===== config.mk =====
export PLATFORM = ihp-sg13g2
export DESIGN_NAME = debounce_sync
export DESIGN_NICKNAME = d
export VERILOG_FILES = /design/src/rtl/debounce_sync.sv
export SDC_FILE = /design/constraint.sdc
export NUM_CORES = 1
export LEC_CHECK = 0
export BUFFER_PORTS_ARGS = -buffer_cell sg13g2_buf_1
export CAP_MARGIN = 20
export CORE_AREA = 20 20 83 86
export CTS_BUF_LIST = sg13g2_buf_8
export DETAILED_ROUTE_END_ITERATION = 16
export DIE_AREA = 0 0 103 106
export GPL_ROUTABILITY_DRIVEN = 0
export GPL_TIMING_DRIVEN = 0
export PLACE_DENSITY = 0.47
export SYNTH_ARGS = -nofsm -noshare
export SYNTH_HDL_FRONTEND = slang
export SYNTH_SLANG_ARGS = --single-unit

===== constraint.sdc =====
create_clock -name clk -period 1.1 [get_ports clk]
set_clock_uncertainty 0.05 [all_clocks]
set_input_delay 0.165 -clock clk [delete_from_list [all_inputs] [get_ports clk]]
set_output_delay 0.165 -clock clk [all_outputs]
set_load 0.05 [all_outputs]

===== src/rtl/debounce_sync.sv =====
// Synchronizes a raw asynchronous input into the clk domain and debounces it with a
// stability counter, producing a clean registered level plus rise/fall/bounce pulses.
module debounce_sync #(
    parameter int SYNC_STAGES     = 2,
    parameter int DEBOUNCE_CYCLES = 16,
    parameter int CNT_W           = $clog2(DEBOUNCE_CYCLES + 1)
) (
    input  logic clk,
    input  logic reset,
    input  logic din,
    input  logic en,
    output logic dout,
    output logic rise,
    output logic fall,
    output logic bounce
);

    localparam logic [1:0] ST_STABLE_LOW  = 2'd0;
    localparam logic [1:0] ST_CHECK_HIGH  = 2'd1;
    localparam logic [1:0] ST_STABLE_HIGH = 2'd2;
    localparam logic [1:0] ST_CHECK_LOW   = 2'd3;

    localparam logic [CNT_W-1:0] CNT_LAST = CNT_W'(DEBOUNCE_CYCLES - 1);

    logic [SYNC_STAGES-1:0] sync_q;
    logic                   s;

    logic [1:0]       state_q, state_d;
    logic [CNT_W-1:0] cnt_q, cnt_d;
    logic             dout_q, dout_d;
    logic             rise_q, rise_d;
    logic             fall_q, fall_d;
    logic             bounce_q, bounce_d;

    assign s = sync_q[SYNC_STAGES-1];

    // The synchronizer ignores en so the FSM always resumes from a current view of din.
    // NOTE: sequential state uses non-blocking assignments so every flop samples pre-edge values.
    always_ff @(posedge clk or negedge reset) begin
        if (!reset) begin
            sync_q <= '0;
        end else begin
            sync_q <= {sync_q[SYNC_STAGES-2:0], din};
        end
    end

    // NOTE: every output of this block gets a default first, so no latch is inferred.
    always_comb begin
        state_d  = state_q;
        cnt_d    = cnt_q;
        dout_d   = dout_q;
        rise_d   = 1'b0;
        fall_d   = 1'b0;
        bounce_d = 1'b0;
        if (en) begin
            case (state_q)
                ST_STABLE_LOW: begin
                    if (s) begin
                        state_d = ST_CHECK_HIGH;
                        cnt_d   = '0;
                    end
                end
                ST_CHECK_HIGH: begin
                    if (!s) begin
                        state_d  = ST_STABLE_LOW;
                        bounce_d = 1'b1;
                        cnt_d    = '0;
                    end else if (cnt_q == CNT_LAST) begin
                        state_d = ST_STABLE_HIGH;
                        dout_d  = 1'b1;
                        rise_d  = 1'b1;
                        cnt_d   = '0;
                    end else begin
                        cnt_d = cnt_q + CNT_W'(1);
                    end
                end
                ST_STABLE_HIGH: begin
                    if (!s) begin
                        state_d = ST_CHECK_LOW;
                        cnt_d   = '0;
                    end
                end
                ST_CHECK_LOW: begin
                    if (s) begin
                        state_d  = ST_STABLE_HIGH;
                        bounce_d = 1'b1;
                        cnt_d    = '0;
                    end else if (cnt_q == CNT_LAST) begin
                        state_d = ST_STABLE_LOW;
                        dout_d  = 1'b0;
                        fall_d  = 1'b1;
                        cnt_d   = '0;
                    end else begin
                        cnt_d = cnt_q + CNT_W'(1);
                    end
                end
                default: begin
                    state_d = ST_STABLE_LOW;
                    cnt_d   = '0;
                    dout_d  = 1'b0;
                end
            endcase
        end
    end

    always_ff @(posedge clk or negedge reset) begin
        if (!reset) begin
            state_q  <= ST_STABLE_LOW;
            cnt_q    <= '0;
            dout_q   <= 1'b0;
            rise_q   <= 1'b0;
            fall_q   <= 1'b0;
            bounce_q <= 1'b0;
        end else begin
            state_q  <= state_d;
            cnt_q    <= cnt_d;
            dout_q   <= dout_d;
            rise_q   <= rise_d;
            fall_q   <= fall_d;
            bounce_q <= bounce_d;
        end
    end

    assign dout   = dout_q;
    assign rise   = rise_q;
    assign fall   = fall_q;
    assign bounce = bounce_q;

endmodule


Word level (Yosys, flattened, before mapping)
Index checks and enable logic that the tools add are counted.

Bits in registers: 13. Latch bits: 0. Bits in writable memories: 0. Bits in read-only memories: 0. Input bits: 4. Word-level logic and storage cells: 54. Memories kept: 0.

Add/subtract/negate cells: 1. Multipliers: 0. Divide/modulo/power cells: 0. Magnitude comparators: 0. Equality and inequality tests: 12. Shift operators: 0. Muxes and demuxes: 29. Bitwise gates (word level): 0. Reductions and logical operators: 5.

Operators with widths (number): 5-bit two-way mux (5); 5-bit case mux with 4 select lines (1); 1-bit two-way mux (14); 2-bit two-way mux (6); 2-bit inequality test (second input constant) (6); 2-bit case mux with 4 select lines (1); 3-bit inequality test (second input constant) (2); 6-bit AND reduction (1); 5-bit by 1-bit adder with 5-bit output (second input constant) (1); 5-bit by 4-bit == test with 1-bit output (second input constant) (1); 5-bit AND reduction (1); 2-bit == test (second input constant) (2); 1-bit case mux with 2 select lines (2); 3-bit AND reduction (1); 2-bit by 1-bit == test with 1-bit output (second input constant) (1); 2-bit zero test (1); 2-bit nonzero test (1).

Longest topological paths before layout
Gate-level depths: netlist of the first run.

Word-level depth: 5. Gate-level depth with buffers: 4.

Worst setup path before layout of the first run
OpenSTA, ideal clock, no wires.

Path type: register to register. From: register cnt_q[0]. To: register dout_q, in the netlist dout. Setup time: 0.125 ns. Arrival time: 0.728 ns. Slack: 0.198 ns. Cell stages (with the launch flop): 5. Buffers on the path: 0. Period minus slack after synthesis: 0.902 ns. Cells stage by stage: dfrbpq_1 -> nand4_1 -> or3_1 -> o21ai_1 -> a21oi_1.

Word-level cells in the longest chain between the ends: 3. Elaborated cells between the ends (all ways): 4. Classes of those cells: eq/ne: 3; reduce/logical: 1.

Ends and longest elaborated chain: start, declared (line 29) `logic [CNT_W-1:0] cnt_q, cnt_d;`; start signal, assigned (line 116) `cnt_q <= cnt_d;`; 5-bit by 4-bit == test with 1-bit output * (line 68, 88); 2-bit inequality test (no source line); 6-bit AND reduction (no source line) *; end signal, assigned (line 117) `dout_q <= dout_d;`; end, declared (line 30) `logic dout_q, dout_d;`.

Mark *: on every way between the ends. The rest lies on a longest branch, timed or not. A chain may end at the register's enable or synchronous reset.

Worst setup path after layout of the first run
From: register sync_q[1]. To: register cnt_q[0].

Word-level cells in the longest chain between the ends: 2. Elaborated cells between the ends (all ways): 6. Classes of those cells: eq/ne: 2; mux: 3; reduce/logical: 1.

Ends and longest elaborated chain: start, declared (line 25) `logic [SYNC_STAGES-1:0] sync_q;`; start signal, assigned (line 43) `sync_q <= {sync_q[SYNC_STAGES-2:0], din};`; 5-bit two-way mux, or another cell as far along (line 84) `if (s) begin`; 5-bit case mux with 4 select lines / 3-bit AND reduction (equally long branches).

Several ways; a longest one is shown, not always the timed one.

==> run summary, run 1 <==
The flow ran to the end, and the final reports show no timing, DRC or antenna violations. The largest net degree at the start of global routing came out at 9. For this configuration, the core starts out at a cell density of 26.7%. Across the run, the number of max-cap violations was 0. The post-route minimum period came out at 1.01 ns. The synthesized design spends more area on one cell type than any other, namely dfrbpq_1. The largest individual stage delay along the critical path comes from the cell dfrbpq_1. The number of buffer and inverter instances along the worst setup path came out at 0. The area growth from synthesis to layout is 16.4%. The via count of the routed design is 416. The sequential fraction of the synthesis area is 63.1%.

The total power is 1.04 mW. The total of fill cells in the finished design is 249. Counting flops and latches in the post-synthesis netlist gives 13. The tree is rooted in a buf_8.

The TritonCTS buffer count came out at 3. The clock network fraction of total power came out at 30.7%. Registers are responsible for 65.0% of the overall power. In this run the cell area measured after placement is 1070 µm². The maximum achievable frequency is 993 MHz. The number of max-fanout violations in the final report is 0. The slew at the pin with the worst max-slew slack is 0.237 ns.

The total of buffers placed on input and output ports is 7. The remaining antenna violation count after routing is 0. Once the clock tree was built, the resizer swapped 0 gates to a different size. The post-CTS repair timing setup buffer count is 0. The maximum level of the CTS H-tree is 1.

The cell area power density is 886 nW/µm². Traced cell by cell, the critical path runs through xor2_1 > nand2_1 > nor3_1 > a21o_1. In the finished design, the share of the clock period the worst path needs comes to 91.5%. The layer with the highest usage after global routing is Metal2. The switching share of power is 15.3%. The kind of path behind the tightest hold check is in -> reg.

After legalization and detailed placement, the total HPWL measured 1050 µm. STA classifies the critical path startpoint as a register. The average detailed-routed wire length per instance is 21.8 µm.

IR analysis of the VDD net gives a maximum drop of 0.00264 V. The worst path required time came out at 1.06 ns. The die area is 10900 µm². The Metal4 track demand over resource in global routing is 0%. By area the synthesized netlist is led by dfrbpq_1, o21ai_1, nand2_1, a21oi_1, nor3_1. Global routing used 2.11% of the available tracks across all layers. The Metal2 track utilization from global routing is 5.61%. In this design, the largest share of critical-path delay is due to simple AND/OR/NAND/NOR gates. Counting instances, the worst hold path has a depth of 1. The total global routing overflow is 0. The top cell type by area accounts for 63.1% of the synthesized area. The type of the worst setup path is reg -> reg. The total routed wirelength came out at 1500 µm. The number of optimization iterations in the first detailed-route pass came out at 4. The layout cell share with drive strength beyond 1 came out at 7.25%. The worst hold margin is 0.0692 ns. Adding up every negative setup slack in the final design gives 0 ns.

Synthesis produced a netlist whose cell count is 53. The routed via count divided by cell count came out at 6.03. The depth of the critical timing path with buffers and inverters included came out at 4. The count of nets after finishing came out at 74. The synthesized cell area came out at 1010 µm².

Clock-pin slew was measured on the worst setup and hold paths at 0.03 ns. The logic depth of the worst register-to-register path came out at 4. The die outline height is 106 µm. The final number of hold-violating endpoints is 0. The first-pass GRT wire length came out at 2420 µm. Setup repair after global routing left no endpoint under its margin.

The count of pins on the block boundary came out at 8. The total internal power is 0.881 mW. The number of global-route vias before repair came out at 421.

The average instance in the mapped netlist occupies 19.0 µm². The cts-stage hold buffer count came out at 0. For the worst setup path, the data arrival time is 0.97 ns. The number of slew-limit violations in the final report came to 0.

The number of setup violations in the final report is 0. The clock drives 13 sinks. The Metal3 track demand over resource in global routing came out at 3.19%. In this run the deepest clock path goes through 2 buffers. The number of antenna violations at the first check in global routing is 0. The combinational power share is 4.2%. The distinct cell type count of the synthesized netlist came out at 17. The core footprint came out at 3770 µm².

The final routed DRC violation total is 0. Headroom to the max-slew limit came out at 90.6%. The horizontal die dimension is 103 µm. The net count after synthesis is 57. The endpoint kind of the worst setup timing path is a register. The highest fanout seen on the critical path is 6.

The static leakage is 167 nW. The row count came out at 16. The power dissipated by switching net loads came out at 0.159 mW. The number of tap cells inserted is 0.

The antenna diode count is 0. The final design area excluding fillers came out at 1170 µm². For this run, the number of Yosys warnings is 1. TritonCTS built the clock tree. The insertion delay of the later-clocked pin in the worst-skew pair came out at 0.13 ns. The DRC violation total after the first TritonRoute iteration is 24. The largest incremental delay on the critical path is 0.23 ns.
-- final timing paths --
check | start | end | slack, ns
setup reg to reg | sync_q[1]$_DFF_PN0_ | cnt_q[0]$_DFFE_PN0P_ | 0.09
hold / removal | din | sync_q[0]$_DFF_PN0_ | 0.07
max in group asynchronous | reset | dout$_DFFE_PN0P_ | 0.54
min in group asynchronous | reset | sync_q[0]$_DFF_PN0_ | 0.34
hold reg to reg | sync_q[0]$_DFF_PN0_ | sync_q[1]$_DFF_PN0_ | 0.14
setup / recovery | sync_q[1]$_DFF_PN0_ | cnt_q[0]$_DFFE_PN0P_ | 0.09
-- through the flow --
stage / utilization [%] / instances / setup slack, ns
floorplan: - / 53 / 0.198
global placement: 28.1 / 60 / 0.0533
detailed placement: 28.5 / 62 / 0.0596
CTS: 30.5 / 66 / 0.0436
global route: 31.1 / 69 / 0.00661
finish: 31.1 / 69 / 0.0934
-- synth_stat cells, drive strengths merged --
cell     n
a21o     1
a21oi    5
and2     1
and3     1
dfrbpq  13
inv      3
mux2     1
nand2    7
nand2b   2
nand3    2
nand4    1
nor2     1
nor3     6
o21ai    7
or3      1
xor2     1
-- cell type report --
cell class	count	area, µm²	share of cell area (%)
clock buffer	3	70.8	6.03
timing repair buffer	12	88.9	7.57
sequential	13	637	54.3
inverter	3	16.3	1.39
clock inverter	1	5.44	0.464
multi-input combinational	37	356	30.3
-- state kept, by name, indices dropped and copies added (netlist names) --
name,cells
bounce,1
cnt_q,5
sync_q,2
dout,1
rise,1
fall,1
state_q,2
-- power by group through the flow --
stage | Clock (mW) | Sequential (mW) | Combinational [mW]
finish | 0.320 | 0.677 | 0.0439
global route | 0.344 | 0.678 | 0.0507
CTS | 0.326 | 0.676 | 0.0415
detailed placement | 0 | 0.681 | 0.0413
global placement | 0 | 0.682 | 0.0388
floorplan | 0 | 0.682 | 0.0223
-- placed cells by master (no fill, tap or decap), drive strengths merged --
cell / n
buf: 15
dfrbpq: 13
and3: 1
xor2: 1
a21o: 1
o21ai: 7
nand2: 7
or3: 1
nand2b: 2
and2: 1
nor2: 1
a21oi: 5
mux2: 1
nand4: 1
inv: 4
nor3: 6
nand3: 2
-- cells by family (layout without fill, tap and decap cells) --
group / Yosys count / in the layout / synth area share (%)
XOR/XNOR: 1 / 1 / 1.44
multiplexers: 1 / 1 / 1.80
flip-flops: 13 / 13 / 63.1
AO/OA/AOI/OAI: 13 / 13 / 12.1
buffers and inverters: 3 / 19 / 1.62
AND/OR/NAND/NOR: 22 / 22 / 20.0
-- per-layer routing --
metal,vias to the layer above,wire [µm],share of wire (%)
Metal5,-,0,0
Metal4,0,22,1.5
Metal3,8,676,45
Metal2,181,803,53
Metal1,227,-,-
(Power assumes the default switching activity.)
==> inputs of run 2 (changes only) <==
Settings changed: CTS_BUF_LIST sg13g2_buf_8 to not set, SETUP_SLACK_MARGIN set to 0.2.
==> run 2 against run 1 <==
Effect of this change: worst setup slack better by 0.094 ns; routed wire length increased by 13%; fmax is 10% higher; clock-buffer cell count is the same; utilization is 2.2 points higher; non-clock buffer count is 11 higher; sequential power shrank 1%; combinational power up 45%; first-iteration DRC count up 100%; flip-flop and latch count is the same; critical path type unchanged; largest cell class unchanged; largest power group unchanged.
==> run summary, run 2 (synthesis gave the netlist of run 1 again) <==
The run finished with clean final reports. The worst path required time came out at 1.11 ns (+0.05 ns). The number of max-fanout violations in the final report is 0 (unchanged).

Leaving out fill and tap cells, the most frequent cell in the layout is buf_1. The wire length on Metal3 came out at 726 µm (+7.4%). The part of the total power dissipated in sequential elements is 75.2% (+10 points). The largest voltage drop on the vdd net is 0.00223 V (-16%). The DRC violation total after the first TritonRoute iteration is 48 (+100%). The combinational power share is 7.2% (+3.0 points). The number of optimization iterations in the first detailed-route pass is 3 (-1). The total cell area at the placement stage was 1080 µm² (+0.68%). The critical path's slowest cell is dfrbpq_2.

The final number of hold-violating endpoints came out at 0 (unchanged). The total routed wirelength is 1690 µm (+13%). The row count came out at 16 (unchanged).

The initial standard-cell utilization of the core was 26.7% (unchanged). The kind of cell with the highest combined delay on the critical path is simple AND/OR/NAND/NOR gates. The cell area power density is 705 nW/µm² (-20%). The post-route minimum period was 0.912 ns (-0.0944 ns). The worst max-slew margin expressed relative to the limit came out at 90.6% (about the same).

The count of nets after finishing was 85 (+15%). The largest incremental delay on the critical path is 0.21 ns (-0.02 ns). The via count of the routed design is 468 (+13%). The number of antenna violations at the first check in global routing is 0 (unchanged).

The worst setup path is captured at a register. The first-pass GRT wire length came out at 2750 µm (+14%). The average detailed-routed wire length per instance is 21.2 µm (-2.7%). The total of buffers placed on input and output ports came out at 7 (unchanged). The layout cell share with drive strength beyond 1 came to 23.8% (+17 points).

The Metal2 layer wirelength in the final routing is 934 µm (+16%). Setup repair after global routing could not meet its margin everywhere. The antenna diode count came out at 0 (unchanged). The number of global-route vias before repair came out at 472 (+12%). The post-route fraction of the period consumed by the critical path came out at 82.9% (-8.6 points).

The final routed DRC violation total is 0 (unchanged). The count of pins on the block boundary is 8 (unchanged). The remaining antenna violation count after routing came out at 0 (unchanged). The static leakage is 160 nW (-4.2%). The number of tap cells inserted came to 0 (unchanged).

The total of fill cells in the finished design is 257 (+3.2%). The power dissipated by switching net loads was 0.147 mW (-7.7%). The final design area excluding fillers is 1260 µm² (+7.1%).

The total global routing overflow came out at 0 (unchanged). In the layout the commonest cells are buf_1, o21ai_1, dfrbpq_2. The clock slew seen by the registers of the worst setup and hold paths came out at 0.08 ns (+0.05 ns). The total internal power came to 0.740 mW (-16%).

The routed via count divided by cell count was 5.85 (-3.0%). STA classifies the critical path startpoint as a register. The signed area change from the synthesized netlist to the final layout is 24.6%.

The slew at the pin with the worst max-slew slack is 0.235 ns (-0.00167 ns). The core footprint was 3770 µm² (unchanged). The clock network fraction of total power is 17.6% (-13 points). The insertion delay of the later-clocked pin in the worst-skew pair is 0.17 ns (+0.04 ns). The root buffer cell chosen for the clock tree is buf_2. The number of clock sinks came out at 13 (unchanged). The worst setup path is of the reg -> reg kind. The number of flip-flops under the largest register name came out at 5 (unchanged). The number of slew-limit violations in the final report came out at 0 (unchanged).

The largest registers in the layout are cnt_q (5), state_q (2), sync_q (2). TritonCTS built the clock tree. The kind of path behind the tightest hold check is in -> reg. The TritonCTS buffer count is 3 (unchanged). The die area came to 10900 µm² (unchanged). The maximum level of the CTS H-tree is 1 (unchanged). The die outline height came out at 106 µm (unchanged).

The Metal4 layer wire length in the routed design came out at 33 µm (+50%). Traced cell by cell, the critical path runs through nand4_1 > buf_2 > or3_1 > o21ai_1 > a21oi_1. The count of maximum capacitance violations came out at 0 (unchanged). The setup TNS is 0 ns (unchanged). The sum of net half-perimeters after detailed placement is 1080 µm (+2.4%). The horizontal die dimension is 103 µm (unchanged). The total routing usage reported by global routing is 2.47% (+0.36 points).

The number of buffer and inverter instances along the worst setup path was 1 (+1). The buffer levels on the longest clock path came out at 2 (unchanged). The worst path arrival time came to 0.92 ns (-0.05 ns). The maximum achievable frequency came out at 1100 MHz (+10%). The highest fanout seen on the critical path is 3 (-3). The number of setup violations in the final report is 0 (unchanged). The switching share of power came out at 16.5% (+1.3 points). The register with the most flip-flops in the final layout is cnt_q. The largest net degree at the start of global routing was 9 (unchanged).
## run 2: cell types whose count changed in the layout (fill, tap and decap cells not counted)
| cell | before | now |
|---|---|---|
| buf_2 | 1 | 6 |
| nor3_2 | 1 | 2 |
| dfrbpq_2 | 0 | 7 |
| dlygate4sd3_1 | 0 | 1 |
| nor3_1 | 5 | 4 |
| buf_1 | 11 | 19 |
| nand2_1 | 7 | 3 |
| buf_8 | 3 | 0 |
| dfrbpq_1 | 13 | 6 |
| nand2_2 | 0 | 4 |
## run 2: cell type report
type	instances	area, µm²	area share [%]
clock inverters	1	5.44	0.433
repair buffers	23	181	14.4
multi-input cells	37	377	30.0
clock buffers	3	27.2	2.16
inverters	3	16.3	1.30
flip-flops and latches	13	650	51.7
## run 2: metrics by stage
step / hold WS, ns / setup slack (ns) / cells / utilization, % / power [mW]
2_1_floorplan: 0.134 / 0.202 / 53 / - / 0.707
3_3_place_gp: 0.136 / 0.0684 / 60 / 28.3 / 0.723
3_5_place_dp: 0.138 / 0.0811 / 62 / 28.7 / 0.726
4_1_cts: 0.00841 / 0.185 / 76 / 31.8 / 0.888
5_1_grt: 0.146 / 0.0991 / 80 / 33.3 / 0.922
6_report: 0.152 / 0.188 / 80 / 33.3 / 0.887
## run 2: routing by layer
layer	vias to the layer above	share of wire (%)	GRT usage (%)
Metal4	0	1.9	0
Metal1	250	-	-
Metal5	-	0	0
Metal3	6	43	3.55
Metal2	212	55	6.80
## run 2: path summary, 6_finish.rpt
check,cells after the start,start,slack (ns),to
max,5,cnt_q[2]$_DFFE_PN0P_,0.19,dout$_DFFE_PN0P_
min reg2reg,0,sync_q[0]$_DFF_PN0_,0.16,sync_q[1]$_DFF_PN0_
max in group asynchronous,2,reset,0.59,dout$_DFFE_PN0P_
min,3,en,0.15,bounce$_DFF_PN0_
max reg2reg,5,cnt_q[2]$_DFFE_PN0P_,0.19,dout$_DFFE_PN0P_
min in group asynchronous,2,reset,0.29,sync_q[1]$_DFF_PN0_
## run 2: repair_timing
| action | in CTS | in global routing |
|---|---|---|
| pin swaps | 5 | 7 |
| resized for setup | 5 | 5 |
| setup endpoints to repair | 9 | 10 |
| setup buffers | 10 | 3 |
| hold buffers | 0 | 1 |
| endpoints found under the hold margin | 0 | 1 |
## run 2: tightest hold or removal path, cell delays in order
cell     delay, ns
buf_1         0.07
nand2_1       0.08
nor2_1        0.04
## run 2: power groups by stage
stage	combinational (mW)	clock (mW)	sequential [mW]
2_1_floorplan	0.0224	0	0.685
3_3_place_gp	0.0387	0	0.685
3_5_place_dp	0.0409	0	0.685
4_1_cts	0.0577	0.164	0.666
5_1_grt	0.0710	0.184	0.666
6_report	0.0636	0.156	0.667
==> inputs of run 3 (changes only) <==
Settings changed: PLACE_DENSITY 0.47 to 0.48.
Clock period 1.1 ns to 0.8 ns, I/O delays scaled along.
==> run 3 against run 2 <==
Effect of this change: the run now ends with negative setup slack unresolved; register-to-register slack worse by 0.31 ns; hold slack worse by 0.040 ns; via count is 3.6% lower; flip-flop and latch count unchanged; clock-buffer cell count did not move; clock power rose by 36%; combinational power rose by 54%; utilization grew 2.4 points; die area is the same; largest cell class unchanged; highest routed layer unchanged.
==> run summary, run 3 (synthesis gave the netlist of run 1 again) <==
TritonCTS built the clock tree. The maximum achievable frequency is 1080 MHz (-1.5%). The setup TNS came out at -0.923 ns (-0.923 ns). The worst path required time was 0.81 ns (-0.30 ns).

The highest fanout seen on the critical path came out at 6 (+3). The worst path arrival time is 0.94 ns (+0.02 ns). The antenna diode count is 0 (unchanged). The count of pins on the block boundary is 8 (unchanged). The final routed DRC violation total came out at 0 (unchanged). The total of fill cells in the finished design is 242 (-5.8%). The number of slew-limit violations in the final report came out at 0 (unchanged).

In the layout the commonest cells are buf_1, o21ai_1, dfrbpq_2. The total global routing overflow came to 0 (unchanged). The kind of launch point of the worst setup path is a register. The total power is 1.23 mW (+38%). The final reports fail on negative setup slack. The number of max-fanout violations in the final report came to 0 (unchanged). The slew at the pin with the worst max-slew slack came out at 0.227 ns (-0.00769 ns).

The buffer levels on the longest clock path came out at 2 (unchanged). The horizontal die dimension was 103 µm (unchanged). The remaining antenna violation count after routing was 0 (unchanged). The clock slew seen by the registers of the worst setup and hold paths came out at 0.08 ns (about the same).

The post-route fraction of the period consumed by the critical path was 116% (+33 points). The number of optimization iterations in the first detailed-route pass came out at 4 (+1). The register with the most flip-flops in the final layout is cnt_q.

The type of the worst setup path is reg -> reg. The number of clock sinks came out at 13 (unchanged). The largest net degree at the start of global routing came out at 9 (unchanged). The average detailed-routed wire length per instance is 20.4 µm (-3.7%). The post-route minimum period came out at 0.926 ns (+0.0142 ns). From synthesis to final layout, the design area changed by 33.6%. The worst max-slew margin expressed relative to the limit came out at 90.9% (+0.31 points). The power dissipated by switching net loads came out at 0.201 mW (+37%). The total internal power came out at 1.03 mW (+39%). The TritonCTS buffer count is 3 (unchanged).

The kind of path behind the tightest hold check is in -> reg. The number of setup violations in the final report is 10 (+10). The via count of the routed design is 451 (-3.6%). The smallest setup slack after layout came out at -0.126 ns (-0.314 ns). The DRC violation total after the first TritonRoute iteration came out at 30 (-38%). The switching share of power came to 16.4% (-0.15 points). The count of nets after finishing is 85 (unchanged).

In this run the clock root is driven by a buf_2. The number of cells on the worst hold path came out at 3 (unchanged). The part of the total power dissipated in sequential elements came out at 74.7% (-0.5 points). The register-to-register path setup slack is -0.13 ns (-0.31 ns). The run finished, with violations left. The final number of hold-violating endpoints is 0 (unchanged).

The static leakage came out at 160 nW (-0.11%). The worst setup path is captured at a register. The total of buffers placed on input and output ports is 7 (unchanged). The signal on the critical path passes through nand2_1 > or3_1 > o21ai_1 > a21oi_1. The insertion delay of the later-clocked pin in the worst-skew pair is 0.18 ns (about the same). Setup repair after global routing could not meet its margin everywhere. The combinational power share is 8.0% (+0.8 points). The row count came out at 16 (unchanged). The number of flip-flops under the largest register name came out at 5 (unchanged). The total routing usage reported by global routing came to 2.47% (unchanged). The layout cell share with drive strength beyond 1 was 31.3% (+7.5 points). The die outline height is 106 µm (unchanged). The maximum level of the CTS H-tree is 1 (unchanged). The largest voltage drop on the vdd net came out at 0.00366 V (+64%). The sum of net half-perimeters after detailed placement was 1060 µm (-2.0%).

The slowest stage of the critical path belongs to the cell dfrbpq_1. The initial standard-cell utilization of the core came out at 26.7% (unchanged). The largest incremental delay on the critical path was 0.26 ns (+0.05 ns). The largest registers in the layout are cnt_q (5), state_q (2), sync_q (2).

The leading cell type in the layout, fill and taps excluded is buf_1. The number of global-route vias before repair is 480 (+1.7%). The core footprint came to 3770 µm² (unchanged). The first-pass GRT wire length is 2820 µm (+2.4%). The count of maximum capacitance violations came to 0 (unchanged). The cell area power density came out at 910 nW/µm² (+29%). The logic depth of the worst register-to-register path came to 4 (-1). The clock network fraction of total power came out at 17.3% (-0.3 points).

The number of tap cells inserted was 0 (unchanged). The total routed wirelength came out at 1630 µm (-3.7%). The number of antenna violations at the first check in global routing is 0 (unchanged). The routed via count divided by cell count is 5.64 (-3.6%). The die area came out at 10900 µm² (unchanged).
run 3: cell count changes in the layout (fill, tap and decap cells not counted):
cell    delta
nor3_1     -1
buf_8      +5
buf_2      -1
nor2_2     +1
buf_1      -4
nor3_2     +1
nor2_1     -1
run 3: through the flow:
| stage | utilization (%) | worst slack [ns] | cells | instance area (µm²) | hold WS [ns] |
|---|---|---|---|---|---|
| 6_report | 35.7 | -0.126 | 80 | 1350 | 0.112 |
| 3_5_place_dp | 28.7 | -0.212 | 62 | 1080 | 0.134 |
| 2_1_floorplan | - | -0.0955 | 53 | 1020 | 0.102 |
| 3_3_place_gp | 28.3 | -0.214 | 60 | 1070 | 0.136 |
| 5_1_grt | 35.7 | -0.217 | 80 | 1350 | 0.111 |
| 4_1_cts | 35.1 | -0.119 | 79 | 1330 | 0.108 |
run 3: power groups by stage:
| stage | clock network, mW | logic (mW) | registers [mW] |
|---|---|---|---|
| after CTS | 0.222 | 0.0963 | 0.915 |
| after global routing | 0.247 | 0.111 | 0.916 |
| after detailed placement | 0 | 0.0563 | 0.943 |
| final | 0.212 | 0.0980 | 0.916 |
| after global placement | 0 | 0.0539 | 0.943 |
| after floorplan | 0 | 0.0311 | 0.943 |
run 3: path summary, 6_finish.rpt:
path / endpoint / from
worst max-delay path: dout$_DFFE_PN0P_ / state_q[0]$_DFFE_PN0P_
worst min-delay path: bounce$_DFF_PN0_ / en
worst max register to register: dout$_DFFE_PN0P_ / state_q[0]$_DFFE_PN0P_
worst min register to register: sync_q[1]$_DFF_PN0_ / sync_q[0]$_DFF_PN0_
max in group asynchronous: dout$_DFFE_PN0P_ / reset
min in group asynchronous: sync_q[1]$_DFF_PN0_ / reset
run 3: per-layer routing:
| metal | wire, µm | track usage, % | vias up |
|---|---|---|---|
| Metal1 | - | - | 249 |
| Metal2 | 938 | 6.99 | 193 |
| Metal3 | 661 | 3.42 | 9 |
| Metal4 | 31 | 0 | 0 |
| Metal5 | 0 | 0 | - |
run 3: critical path: cells and delay by family, from the launching register on:
family | cells | cell delay, ns
AND/OR/NAND/NOR | 2 | 0.33
flip-flops | 1 | 0.26
AO/OA/AOI/OAI | 2 | 0.18
run 3: layout make-up:
class,instances,area [µm²],share of cell area (%)
Clock buffer,3,27.2,2.02
Timing Repair Buffer,23,261,19.4
Sequential cell,13,650,48.2
Clock inverter,1,5.44,0.404
Inverter,3,16.3,1.21
Multi-Input combinational cell,37,388,28.8
run 3: what timing repair did:
| action | CTS | global route |
|---|---|---|
| endpoints found under the setup margin | 15 | 15 |
| hold buffers | 1 | 0 |
| endpoints found under the hold margin | 1 | 0 |
| pin swaps | 8 | 0 |
| setup buffers | 12 | 1 |
| gates resized for setup | 22 | 2 |
